<file path="config.mk">
export PLATFORM = ihp-sg13g2
export DESIGN_NAME = uart_tx_framer_flat
export DESIGN_NICKNAME = d
export VERILOG_FILES = /design/src/rtl/uart_pkg.sv /design/src/rtl/uart_tx_framer_if.sv /design/src/rtl/uart_baud_cnt.sv /design/src/rtl/uart_tx_framer.sv /design/src/flat_wrapper.sv
export SDC_FILE = /design/constraint.sdc
export NUM_CORES = 1
export LEC_CHECK = 0
export ABC_AREA = 1
export BUFFER_PORTS_ARGS = -buffer_cell sg13g2_buf_2
export CAP_MARGIN = 25
export CORE_MARGIN = 18
export CORE_UTILIZATION = 52
export CTS_CLUSTER_DIAMETER = 200
export DETAILED_ROUTE_END_ITERATION = 16
export PLACE_DENSITY = 0.77
export SYNTH_ARGS = -nofsm -noshare
export SYNTH_HDL_FRONTEND = slang
export SYNTH_SLANG_ARGS = --single-unit
export TNS_END_PERCENT = 5
</file>
<file path="constraint.sdc">
create_clock -name clk -period 1 [get_ports clk]
set_input_delay 0 -clock clk [delete_from_list [all_inputs] [get_ports clk]]
set_output_delay 0 -clock clk [all_outputs]
set_load 0.01 [all_outputs]
</file>
<file path="src/rtl/uart_pkg.sv">
// Shared UART types and helpers.
// Used by the transmit framer and the future receiver.
package uart_pkg;

  typedef enum logic [2:0] {
    IDLE,
    START,
    DATA,
    PARITY,
    STOP
  } tx_state_t;

  function automatic int clks_per_bit(
    input int clk_freq,
    input int baud
  );
    return clk_freq / baud;
  endfunction

endpackage

</file>
<file path="src/rtl/uart_tx_framer_if.sv">
// Byte request / serial line bundle for the UART transmitter.
// The master drives requests; the slave is the framer.
interface uart_tx_framer_if #(
  parameter int DATA_BITS = 8
) ();

  logic                 start;
  logic [DATA_BITS-1:0] data_in;
  logic                 tx;
  logic                 busy;
  logic                 done;

  modport master (
    output start,
    output data_in,
    input  tx,
    input  busy,
    input  done
  );

  modport slave (
    input  start,
    input  data_in,
    output tx,
    output busy,
    output done
  );

endinterface

</file>
<file path="src/rtl/uart_baud_cnt.sv">
// Bit-period counter: counts 0..CLKS_PER_BIT-1 while enabled.
// Shared between the transmitter and the future receiver.
module uart_baud_cnt #(
  parameter int CLKS_PER_BIT = 434
) (
  input  logic clk,
  input  logic rst_n,
  input  logic clr_i,
  input  logic en_i,
  output logic tick_o
);

  localparam int W = $clog2(CLKS_PER_BIT);
  localparam logic [W-1:0] LAST = W'(CLKS_PER_BIT - 1);

  logic [W-1:0] cnt_q;
  logic [W-1:0] cnt_d;

  assign tick_o = (cnt_q == LAST);

  always_comb begin
    cnt_d = cnt_q;
    if (clr_i || tick_o) begin
      cnt_d = '0;
    end else if (en_i) begin
      cnt_d = cnt_q + W'(1);
    end
  end

  always_ff @(posedge clk or negedge rst_n) begin
    if (!rst_n) begin
      cnt_q <= '0;
    end else begin
      cnt_q <= cnt_d;
    end
  end

endmodule

</file>
<file path="src/rtl/uart_tx_framer.sv">
// UART transmit framer: start, LSB-first data, optional parity, stop.
// tx, busy and done are all registered.
module uart_tx_framer
  import uart_pkg::*;
#(
  parameter int CLK_FREQ   = 50_000_000,
  parameter int BAUD       = 115_200,
  parameter int DATA_BITS  = 8,
  parameter int PARITY_EN  = 1,
  parameter int PARITY_ODD = 0,
  parameter int STOP_BITS  = 1
) (
  input  logic         clk,
  input  logic         rst,
  uart_tx_framer_if.slave bus
);

  localparam int CPB = clks_per_bit(CLK_FREQ, BAUD);
  localparam logic [2:0] LAST_BIT = 3'(DATA_BITS - 1);
  localparam logic STOP_LAST = 1'(STOP_BITS - 1);

  tx_state_t            state_q;
  logic [DATA_BITS-1:0] shift_q;
  logic [2:0]           bit_idx_q;
  logic                 stop_idx_q;
  logic                 par_q;
  logic                 tx_q;
  logic                 busy_q;
  logic                 done_q;
  logic                 tick;

  // Held clear in IDLE so every bit period starts from zero.
  uart_baud_cnt #(
    .CLKS_PER_BIT(CPB)
  ) u_baud (
    .clk   (clk),
    .rst_n (rst),
    .clr_i (state_q == IDLE),
    .en_i  (state_q != IDLE),
    .tick_o(tick)
  );

  always_ff @(posedge clk or negedge rst) begin
    if (!rst) begin
      state_q    <= IDLE;
      shift_q    <= '0;
      bit_idx_q  <= '0;
      stop_idx_q <= 1'b0;
      par_q      <= 1'b0;
      tx_q       <= 1'b1;
      busy_q     <= 1'b0;
      done_q     <= 1'b0;
    end else begin
      done_q <= 1'b0;
      unique case (state_q)
        IDLE: begin
          if (bus.start) begin
            shift_q <= bus.data_in;
            par_q   <= ^bus.data_in ^ 1'(PARITY_ODD);
            tx_q    <= 1'b0;
            busy_q  <= 1'b1;
            state_q <= START;
          end
        end
        START: begin
          if (tick) begin
            tx_q      <= shift_q[0];
            bit_idx_q <= '0;
            state_q   <= DATA;
          end
        end
        DATA: begin
          if (tick) begin
            shift_q <= shift_q >> 1;
            if (bit_idx_q == LAST_BIT) begin
              if (PARITY_EN != 0) begin
                tx_q    <= par_q;
                state_q <= PARITY;
              end else begin
                tx_q       <= 1'b1;
                stop_idx_q <= 1'b0;
                state_q    <= STOP;
              end
            end else begin
              // Next bit is shift_q[1]: tx is a flop, so look one ahead.
              tx_q      <= shift_q[1];
              bit_idx_q <= bit_idx_q + 3'd1;
            end
          end
        end
        PARITY: begin
          if (tick) begin
            tx_q       <= 1'b1;
            stop_idx_q <= 1'b0;
            state_q    <= STOP;
          end
        end
        STOP: begin
          if (tick) begin
            if (stop_idx_q == STOP_LAST) begin
              busy_q  <= 1'b0;
              done_q  <= 1'b1;
              state_q <= IDLE;
            end else begin
              stop_idx_q <= 1'b1;
            end
          end
        end
        default: state_q <= IDLE;
      endcase
    end
  end

  assign bus.tx   = tx_q;
  assign bus.busy = busy_q;
  assign bus.done = done_q;

endmodule
</file>
<file path="src/flat_wrapper.sv">
// flat-port wrapper written by rule: the top's interface ports become plain ports
module uart_tx_framer_flat import uart_pkg::*;
#(
  parameter int CLK_FREQ   = 50_000_000,
  parameter int BAUD       = 115_200,
  parameter int DATA_BITS  = 8,
  parameter int PARITY_EN  = 1,
  parameter int PARITY_ODD = 0,
  parameter int STOP_BITS  = 1
)
  (clk, rst, bus_start, bus_data_in, bus_tx, bus_busy, bus_done);
  uart_tx_framer_if #(.DATA_BITS(DATA_BITS)) bus_i ();
  input  logic clk;
  input  logic rst;
  input wire logic [$bits(bus_i.start)-1:0] bus_start;
  input wire logic [$bits(bus_i.data_in)-1:0] bus_data_in;
  output wire logic [$bits(bus_i.tx)-1:0] bus_tx;
  output wire logic [$bits(bus_i.busy)-1:0] bus_busy;
  output wire logic [$bits(bus_i.done)-1:0] bus_done;
  assign bus_i.start = bus_start;
  assign bus_i.data_in = bus_data_in;
  assign bus_tx = bus_i.tx;
  assign bus_busy = bus_i.busy;
  assign bus_done = bus_i.done;
  uart_tx_framer #(.CLK_FREQ(CLK_FREQ), .BAUD(BAUD), .DATA_BITS(DATA_BITS), .PARITY_EN(PARITY_EN), .PARITY_ODD(PARITY_ODD), .STOP_BITS(STOP_BITS)) u_core (.clk(clk), .rst(rst), .bus(bus_i));
endmodule
</file>
* Yosys cells after proc, flatten, opt, wreduce, memory -nomap -nowiden
Index checks and enable logic that the tools add are counted.
** Word-level totals
- Output and inout port bits :: 3
- Word-level logic and storage cells :: 76
- Input bits :: 11
- Register bits :: 28
** Cells by class
- Reduce and logical (&&, ||, !) cells :: 17
- Add/subtract/negate cells :: 2
- Eq/ne operators :: 14
- Multiplexer cells :: 34
** Operators with widths (number)
- two-way mux 3 bit :: 10
- two-way mux 9 bit :: 2
- two-way mux 8 bit :: 2
- case mux 8 bit (2 select lines) :: 1
- case mux 3 bit (5 select lines) :: 1
- two-way mux 1 bit :: 14
- inequality test 2 bit (second input constant) :: 7
- nonzero test 2 bit :: 5
- adder 9 x 1 -> 9 bit (second input constant) :: 1
- equality test 9 bit (second input constant) :: 1
- AND reduction 4 bit :: 2
- parity 8 bit :: 1
- AND reduction 7 bit :: 1
- equality test 3 x 2 -> 1 bit (second input constant) :: 2
- equality test 3 bit (second input constant) :: 2
- case mux 3 bit (2 select lines) :: 1
- AND reduction 3 bit :: 2
- AND reduction 5 bit :: 1
- case mux 1 bit (2 select lines) :: 2
- case mux 1 bit (4 select lines) :: 1
- nonzero test 4 bit :: 1
- adder 3 x 1 -> 3 bit (second input constant) :: 1
- equality test 3 x 1 -> 1 bit (second input constant) :: 1
- zero test 3 bit :: 1
- 4 further kinds :: 4

* Logic depth before layout (Yosys ltp)
Gate-level depths: netlist of run 1.
- Depth in word-level cells :: 4
- Mapped depth :: 10

* Modules after synthesis
A second synthesis of run 1 with hierarchy kept.
** Second synthesis, totals
- Cells, all modules :: 197
- Area, all modules :: 2786.9 um2
** By module, submodules not included
- uart_tx_framer :: instances 1, seq. area each 881.8 um2, cells an instance 134, area an instance 1876.1 um2
- uart_baud_cnt :: instances 1, seq. area each 440.9 um2, cells an instance 63, area an instance 910.8 um2

* Worst setup path after synthesis of run 1
Ideal clock, no wire load.
- Kind :: register to register
- Start :: register u_core.u_baud.cnt_q[4]
- End :: register u_core.shift_q[2]
- Path buffers :: 1
- Period minus slack after synthesis :: 0.960 ns
- Cell stages (with the launch flop) :: 10
- Data arrival time :: 0.834 ns
- Path slack :: 0.040 ns
- Path through :: dfrbpq_1 -> nand2_2 -> nor2_2 -> nand3_1 -> inv_2 -> nand2_2 -> nand2_2 -> buf_8 -> nand2_1 -> o21ai_1
** Between the ends
- Cells in the longest elaborated chain, start to end :: 3
** RTL lines
- start: declaration :: line uart_baud_cnt.sv:16 : logic [W-1:0] cnt_q;
- start signal: assignment :: line uart_baud_cnt.sv:34 : cnt_q <= cnt_d;
- equality test 9 bit :: line uart_baud_cnt.sv:19 : assign tick_o = (cnt_q == LAST);
- inequality test 2 bit (no line)
- AND reduction 3 bit (no line)
- end signal: assignment :: line uart_tx_framer.sv:58 : shift_q <= bus.data_in;
- end signal: assignment :: line uart_tx_framer.sv:74 : shift_q <= shift_q >> 1;
- end: declaration :: line uart_tx_framer.sv:23 : logic [DATA_BITS-1:0] shift_q;
Every way passes these cells.
A chain may end at the register's enable or synchronous reset.

* Worst setup path after layout of run 1
- Start :: register u_core.u_baud.cnt_q[3]
- End :: register u_core.u_baud.cnt_q[6]
** Between the ends
- Cells in the longest elaborated chain, start to end :: 3
- Elaborated cells on any way between the ends :: 6
- Classes of those cells :: add/sub (1); eq/ne (1); mux (2); reduce/logical (2)
** RTL lines
- adder 9 x 1 -> 9 bit or equality test 9 bit (tied branches) :: line uart_baud_cnt.sv:26, uart_baud_cnt.sv:19
- two-way mux 9 bit or logical OR 1 bit (tied branches) :: line uart_baud_cnt.sv:25, uart_baud_cnt.sv:23
- two-way mux 9 bit (*) :: line uart_baud_cnt.sv:23 : if (clr_i || tick_o) begin
- net u_core.u_baud.cnt_d[6] :: line uart_baud_cnt.sv:17 : logic [W-1:0] cnt_d;
The timed path passes the listed nets; every way through them passes the cells marked *. The select of a mux whose other input is x is not followed.

==> impl_metrics.csv, run 1 <==
group,metric,value,unit
worst_setup_path,critPathLaunchType,"register",
timing,clock_skew,0.00282,ns
cells_and_area,drive_above_1_share,23.4,%
pwr,p_int,1.63,mW
worst_setup_path,worstPathRequired,1.09,ns
cells_and_area,diodes,0,
cells_and_area,nets,256,
floorplan,fp-row-count,18,
yosys,synth_top_area_cell,"dfrbpq_1",
cells_and_area,ff_latch_area,1330,um^2
global_route,grt_max_degree,9,
placed_design,place_congestion,0.465,
floorplan,chipWidth,107,um
detailed_routing,wl,4.72,mm
timing,hold_viol_final,0,
timing,slew_headroom,90.8,%
status,status,"complete, but fails checks",
global_route,grt-ovfl-total,0,
detailed_routing,via_count,1372,
timing,fmax,969,MHz
pwr,vdd_drop_max,0.00597,V
placed_design,hpwlAfterDp,3.18,mm
yosys,synth-seq-cells,27,
worst_hold_path,holdCritPathClass,"in -> async",
yosys,ys_types,22,
worst_setup_path,critPathKind,"reg -> reg",
pwr,netSwitchingPower,0.268,mW
pwr,leakagePower,115,nW
pwr,power_frac_seq,74.2,%
global_route,grt_usage,5.56,%
clock_tree,cts_sinks,27,
placed_design,port-buffer-count,13,
global_route,antenna_found_initial,0,
clock_tree,cts-buffers-inserted,5,
status,violations,"negative setup slack",
floorplan,core-area,4800,um^2
timing,drv_slew,0,
pwr,power_density,581,nW/um^2
cells_and_area,layout_common_cells,"buf_1, nand2_1, inv_1, dfrbpq_1, nor2_1",
pwr,combPwrFrac,3.7,%
clock_tree,cts_tree,"built",
yosys,synthTopCellsByArea,"dfrbpq_1, nand2_1, o21ai_1",
timing,fin_crit,1.03,ns
pwr,clock_power_share,22.1,%
timing,drv_fanout,0,
placed_design,dp_slack,-0.0316,ns
floorplan,io_pins,14,
floorplan,die_area,11400,um^2
detailed_routing,ant_nets,0,
timing,timing.final.crit_share,103,%
timing,worst_pin_slew,0.232,ns
detailed_routing,drcViolationCount,0,
clock_tree,clk_latency,0.20,ns
floorplan,nWellTaps,0,
detailed_routing,wl_metal4,199,um
detailed_routing,post_drt_via_cell_ratio,5.62,
global_route,grt_first_pass_wirelength,6.87,mm
worst_setup_path,crit_arrival,1.12,ns
placed_design,dpl_cell_area,2890,um^2
worst_setup_path,cp-end-kind,"register",
yosys,synth_fp_nets,192,
timing,finalSetupViolations,8,
yosys,syn_area_per_cell,14.4,um^2
floorplan,initial_core_util,54.3,%
detailed_routing,wl_per_cell,19.3,um
detailed_routing,metal3_length,1.90,mm
worst_setup_path,crit_fanout,4,
yosys,ys_seq_area_share,50.7,%
pwr,sw_frac_of_total,14.1,%
cells_and_area,final_area,3260,um^2
global_route,grt_pass1_vias,1248,
clock_tree,cts_buffer_depth,2,
clock_tree,clk_pin_slew,0.05,ns
flow_run,drv_cap,0,
detailed_routing,drtIter0Drc,80,
clock_tree,cts_root_buf,"buf_4",
floorplan,die_y,107,um
cells_and_area,areaGrowthSynthToFinish,25.2,%
detailed_routing,drt-metal2-wl,2.62,mm
yosys,yosys_warnings,1,
yosys,synth_top_area_share,50.7,%
cells_and_area,multi_input_area,1170,um^2
clock_tree,cts-htree-levels,2,
yosys,syn_area,2610,um^2
cells_and_area,layout_commonest_cell,"buf_1",
timing,fin_ws,-0.0323,ns
yosys,synth_cells,181,
detailed_routing,dr.pass1.iters,4,
timing,rsz0062_at_grt,"yes",
cells_and_area,fillers,243,
state kept, by name, indices dropped and copies added, names as in the netlist:
register,count
u_core.shift_q,8
u_core.par_q,1
u_core.bus.done,1
u_core.u_baud.cnt_q,9
u_core.bus.busy,1
u_core.state_q,3
u_core.bus.tx,1
u_core.bit_idx_q,3
synthesized netlist by cell type:
library cell and count:
nor3_2 1, nand2_1 36, nor3_1 7, inv_1 23, buf_1 1, and2_1 1
nor2_1 22, nor2b_1 2, a21o_1 1, nand2b_1 6, nand3_1 8, nor2b_2 1
nand2_2 5, nor2_2 2, inv_2 2, a21oi_1 9, dfrbpq_1 27, nand4_1 1
buf_8 1, xor2_1 1, o21ai_1 18, xnor2_1 6
per-layer routing:
metal / vias up / track usage, % / share of wire, %
Metal1: 723 / - / -
Metal2: 601 / 14.3 / 56
Metal3: 48 / 8.63 / 40
Metal4: 0 / 0 / 4.2
Metal5: - / 0 / 0
worst paths after layout:
kind / from / endpoint / slack, ns / cells after the start
setup / recovery: u_core.u_baud.cnt_q[3] / u_core.u_baud.cnt_q[6] / -0.03 / 8
hold / removal: rst / u_core.shift_q[2] / 0.05 / 1
setup reg to reg: u_core.u_baud.cnt_q[3] / u_core.u_baud.cnt_q[6] / -0.03 / 8
hold reg to reg: u_core.bus.tx / u_core.bus.tx / 0.30 / 2
max in group asynchronous: rst / u_core.state_q[1] / 0.65 / 2
min in group clk: bus_data_in[6] / u_core.shift_q[6] / 0.06 / 5
per-stage QoR:
stage / hold WS (ns) / TNS [ns] / power, mW / util (%) / instances
4_1_cts: 0.0476 / -0.00324 / 1.90 / 63.1 / 225
5_1_grt: 0.0470 / -1.64 / 1.95 / 68.0 / 244
3_5_place_dp: 0.198 / -0.0720 / 1.49 / 60.2 / 215
3_3_place_gp: 0.192 / 0 / 1.49 / 60.2 / 215
6_report: 0.0471 / -0.130 / 1.90 / 68.0 / 244
2_1_floorplan: 0.0970 / 0 / 1.46 / - / 181
timing repair:
action / 4_1_cts / 5_1_grt
hold endpoints to repair: 1 / 0
resized for setup: 5 / 20
setup endpoints to repair: 11 / 24
hold buffers: 1 / 0
setup buffers: 3 / 19
pin swaps: 4 / 11
critical path, stage by stage, from the launching register on:
cell,delay [ns]
dfrbpq_2,0.20
buf_1,0.07
buf_1,0.08
buf_1,0.09
nand2_2,0.07
nor3_2,0.16
buf_1,0.14
buf_2,0.09
nor3_2,0.03
layout make-up:
type                    count  share of cell area (%)
clock inverters             1                   0.167
multi-input cells         127                    36.0
flip-flops and latches     27                    40.7
clock buffers               5                    2.22
inverters                  25                    4.45
repair buffers             59                    16.5
cell families after synthesis:
group | count (synthesis) | synth area share (%)
compound gates | 28 | 9.88
xor+xnor | 7 | 3.90
buf+inv | 27 | 6.54
flops | 27 | 50.7
simple gates | 92 | 28.9
power by group through the flow:
stage               Sequential, mW  Clock (mW)  Combinational [mW]
floorplan                     1.42           0              0.0313
global placement              1.42           0              0.0670
detailed placement            1.42           0              0.0687
CTS                           1.40       0.428              0.0717
global route                  1.40       0.467              0.0780
finish                        1.41       0.419              0.0709
(Power assumes the default switching activity.)
==> run 2, diff against run 1 <==
- CORE_MARGIN: 18 -> 30
- PLACE_DENSITY: 0.77 -> 0.76
==> run 2 against run 1 <==
Effect of this change:
- the flow still finishes with violations (negative setup slack)
- critical path depth is 2 higher
- wire length is 3.9% higher
- cell count is 3.3% lower
- combinational power is 3% higher
- sequential power hardly changed
- clock skew is 0.0015 ns higher
- largest power group unchanged
==> impl_metrics.csv, run 2 (synthesized netlist as in run 1, its figures left out) <==
group,metric,value,unit
status,status,"complete, but fails checks",
status,violations,"negative setup slack",
timing,clock_skew,0.00433,ns
detailed_routing,drcViolationCount,0,
pwr,power_density,585,nW/um^2
detailed_routing,dr.pass1.iters,4,
cells_and_area,drive_above_1_share,29.2,%
timing,fin_crit,1.01,ns
floorplan,chipWidth,131,um
clock_tree,cts_sinks,27,
pwr,vdd_drop_max,0.00403,V
pwr,p_int,1.63,mW
pwr,sw_frac_of_total,13.4,%
clock_tree,cts-buffers-inserted,5,
floorplan,fp-row-count,18,
placed_design,dp_slack,-0.0387,ns
cells_and_area,diodes,0,
worst_setup_path,cp-end-kind,"register",
timing,finalSetupViolations,6,
pwr,combPwrFrac,3.9,%
timing,drv_slew,0,
placed_design,port-buffer-count,13,
cells_and_area,reg_top3,"u_core.u_baud.cnt_q: 9 flops, u_core.shift_q: 8 flops",
timing,hold_viol_final,0,
detailed_routing,via_count,1357,
timing,slew_headroom,90.2,%
global_route,antenna_found_initial,0,
detailed_routing,wl,4.90,mm
global_route,grt_pass1_vias,1368,
worst_setup_path,crit_fanout,8,
cells_and_area,nets,248,
cells_and_area,layout_common_cells,"buf_1, nand2_1, inv_1, dfrbpq_1, buf_2",
timing,rsz0062_at_grt,"yes",
worst_setup_path,critPathKind,"reg -> reg",
pwr,netSwitchingPower,0.253,mW
clock_tree,cts_tree,"built",
global_route,grt_usage,3.83,%
placed_design,hpwlAfterDp,3.57,mm
pwr,leakagePower,115,nW
detailed_routing,ant_nets,0,
global_route,grt-ovfl-total,0,
floorplan,nWellTaps,0,
floorplan,die_y,131,um
clock_tree,cts_buffer_depth,2,
floorplan,initial_core_util,54.3,%
cells_and_area,fillers,255,
clock_tree,clk_latency,0.19,ns
floorplan,core-area,4800,um^2
worst_setup_path,worstPathRequired,1.07,ns
flow_run,drv_cap,0,
floorplan,io_pins,14,
placed_design,place_congestion,0.493,
timing,drv_fanout,0,
cells_and_area,top_register,"u_core.u_baud.cnt_q",
floorplan,die_area,17100,um^2
detailed_routing,wl_per_cell,20.8,um
timing,timing.final.crit_share,101,%
clock_tree,cts-htree-levels,2,
global_route,grt_first_pass_wirelength,7.69,mm
clock_tree,clk_pin_slew,0.05,ns
worst_setup_path,crit_arrival,1.08,ns
pwr,clock_power_share,21.4,%
detailed_routing,post_drt_via_cell_ratio,5.75,
global_route,grt_max_degree,9,
worst_setup_path,critPathLaunchType,"register",
worst_hold_path,holdCritPathClass,"in -> async",
pwr,power_frac_seq,74.8,%
timing,fmax,988,MHz
cells_and_area,layout_commonest_cell,"buf_1",
detailed_routing,drtIter0Drc,108,
timing,worst_pin_slew,0.245,ns
cells_and_area,largest_register_ffs,9,
clock_tree,cts_root_buf,"buf_4",
cells_and_area,finish.utilization,67.0,%
cells_and_area,areaGrowthSynthToFinish,23.4,%
timing,fin_ws,-0.0117,ns
-- run 2: through the flow --
step / hold WS (ns) / total power [mW] / instances / instance area, um^2 / TNS (ns)
4_1_cts: 0.0215 / 1.90 / 230 / 3070 / -0.153
5_1_grt: 0.0156 / 1.94 / 236 / 3220 / -0.914
2_1_floorplan: 0.0970 / 1.46 / 181 / 2610 / 0
6_report: 0.0212 / 1.88 / 236 / 3220 / -0.0417
3_3_place_gp: 0.188 / 1.49 / 216 / 2880 / 0
3_5_place_dp: 0.197 / 1.49 / 216 / 2880 / -0.238
-- run 2: layout make-up --
| class | instances | area [um^2] | area share (%) |
|---|---|---|---|
| clock buffer | 5 | 72.6 | 2.26 |
| clock inverter | 1 | 5.44 | 0.169 |
| inverter | 25 | 142 | 4.40 |
| multi-input combinational | 127 | 1200 | 37.4 |
| sequential | 27 | 1330 | 41.5 |
| timing repair buffer | 51 | 461 | 14.3 |
-- run 2: worst paths after layout --
kind | start | to | slack, ns | cells past startpoint
min in group clk | bus_data_in[0] | u_core.shift_q[0] | 0.06 | 5
worst min-delay path | rst | u_core.shift_q[1] | 0.02 | 1
worst max-delay path | u_core.u_baud.cnt_q[5] | u_core.shift_q[3] | -0.01 | 10
worst max register to register | u_core.u_baud.cnt_q[5] | u_core.shift_q[3] | -0.01 | 10
worst min register to register | u_core.bus.tx | u_core.bus.tx | 0.29 | 2
max in group asynchronous | rst | u_core.bit_idx_q[1] | 0.66 | 2
-- run 2: per-layer routing --
layer   global-route usage [%]  wire [um]  share of wire, %
Metal5                       0          0                 0
Metal3                    5.75       1980                40
Metal2                    9.94       2720                56
Metal4                   0.131        197               4.0
-- run 2: worst max-delay path: stages, from the launching register on --
cell	delay (ns)
dfrbpq_1	0.20
nand2_2	0.06
nor2_2	0.08
nand3_1	0.09
buf_4	0.10
inv_2	0.06
nand2_2	0.05
nand2_2	0.06
buf_8	0.09
nand2_2	0.05
o21ai_1	0.04
-- run 2: power by group through the flow --
stage | Clock, mW | Combinational, mW | Sequential, mW
after floorplan | 0 | 0.0313 | 1.42
after global placement | 0 | 0.0679 | 1.42
after detailed placement | 0 | 0.0696 | 1.42
after CTS | 0.421 | 0.0730 | 1.41
after global routing | 0.452 | 0.0789 | 1.41
final | 0.402 | 0.0729 | 1.41
-- run 2: repair_timing --
item / in CTS / in global routing
pin swaps: 4 / 9
endpoints found under the setup margin: 19 / 26
setup buffers: 7 / 6
resized for setup: 13 / 25
hold buffers: 1 / 0
endpoints found under the hold margin: 1 / 0
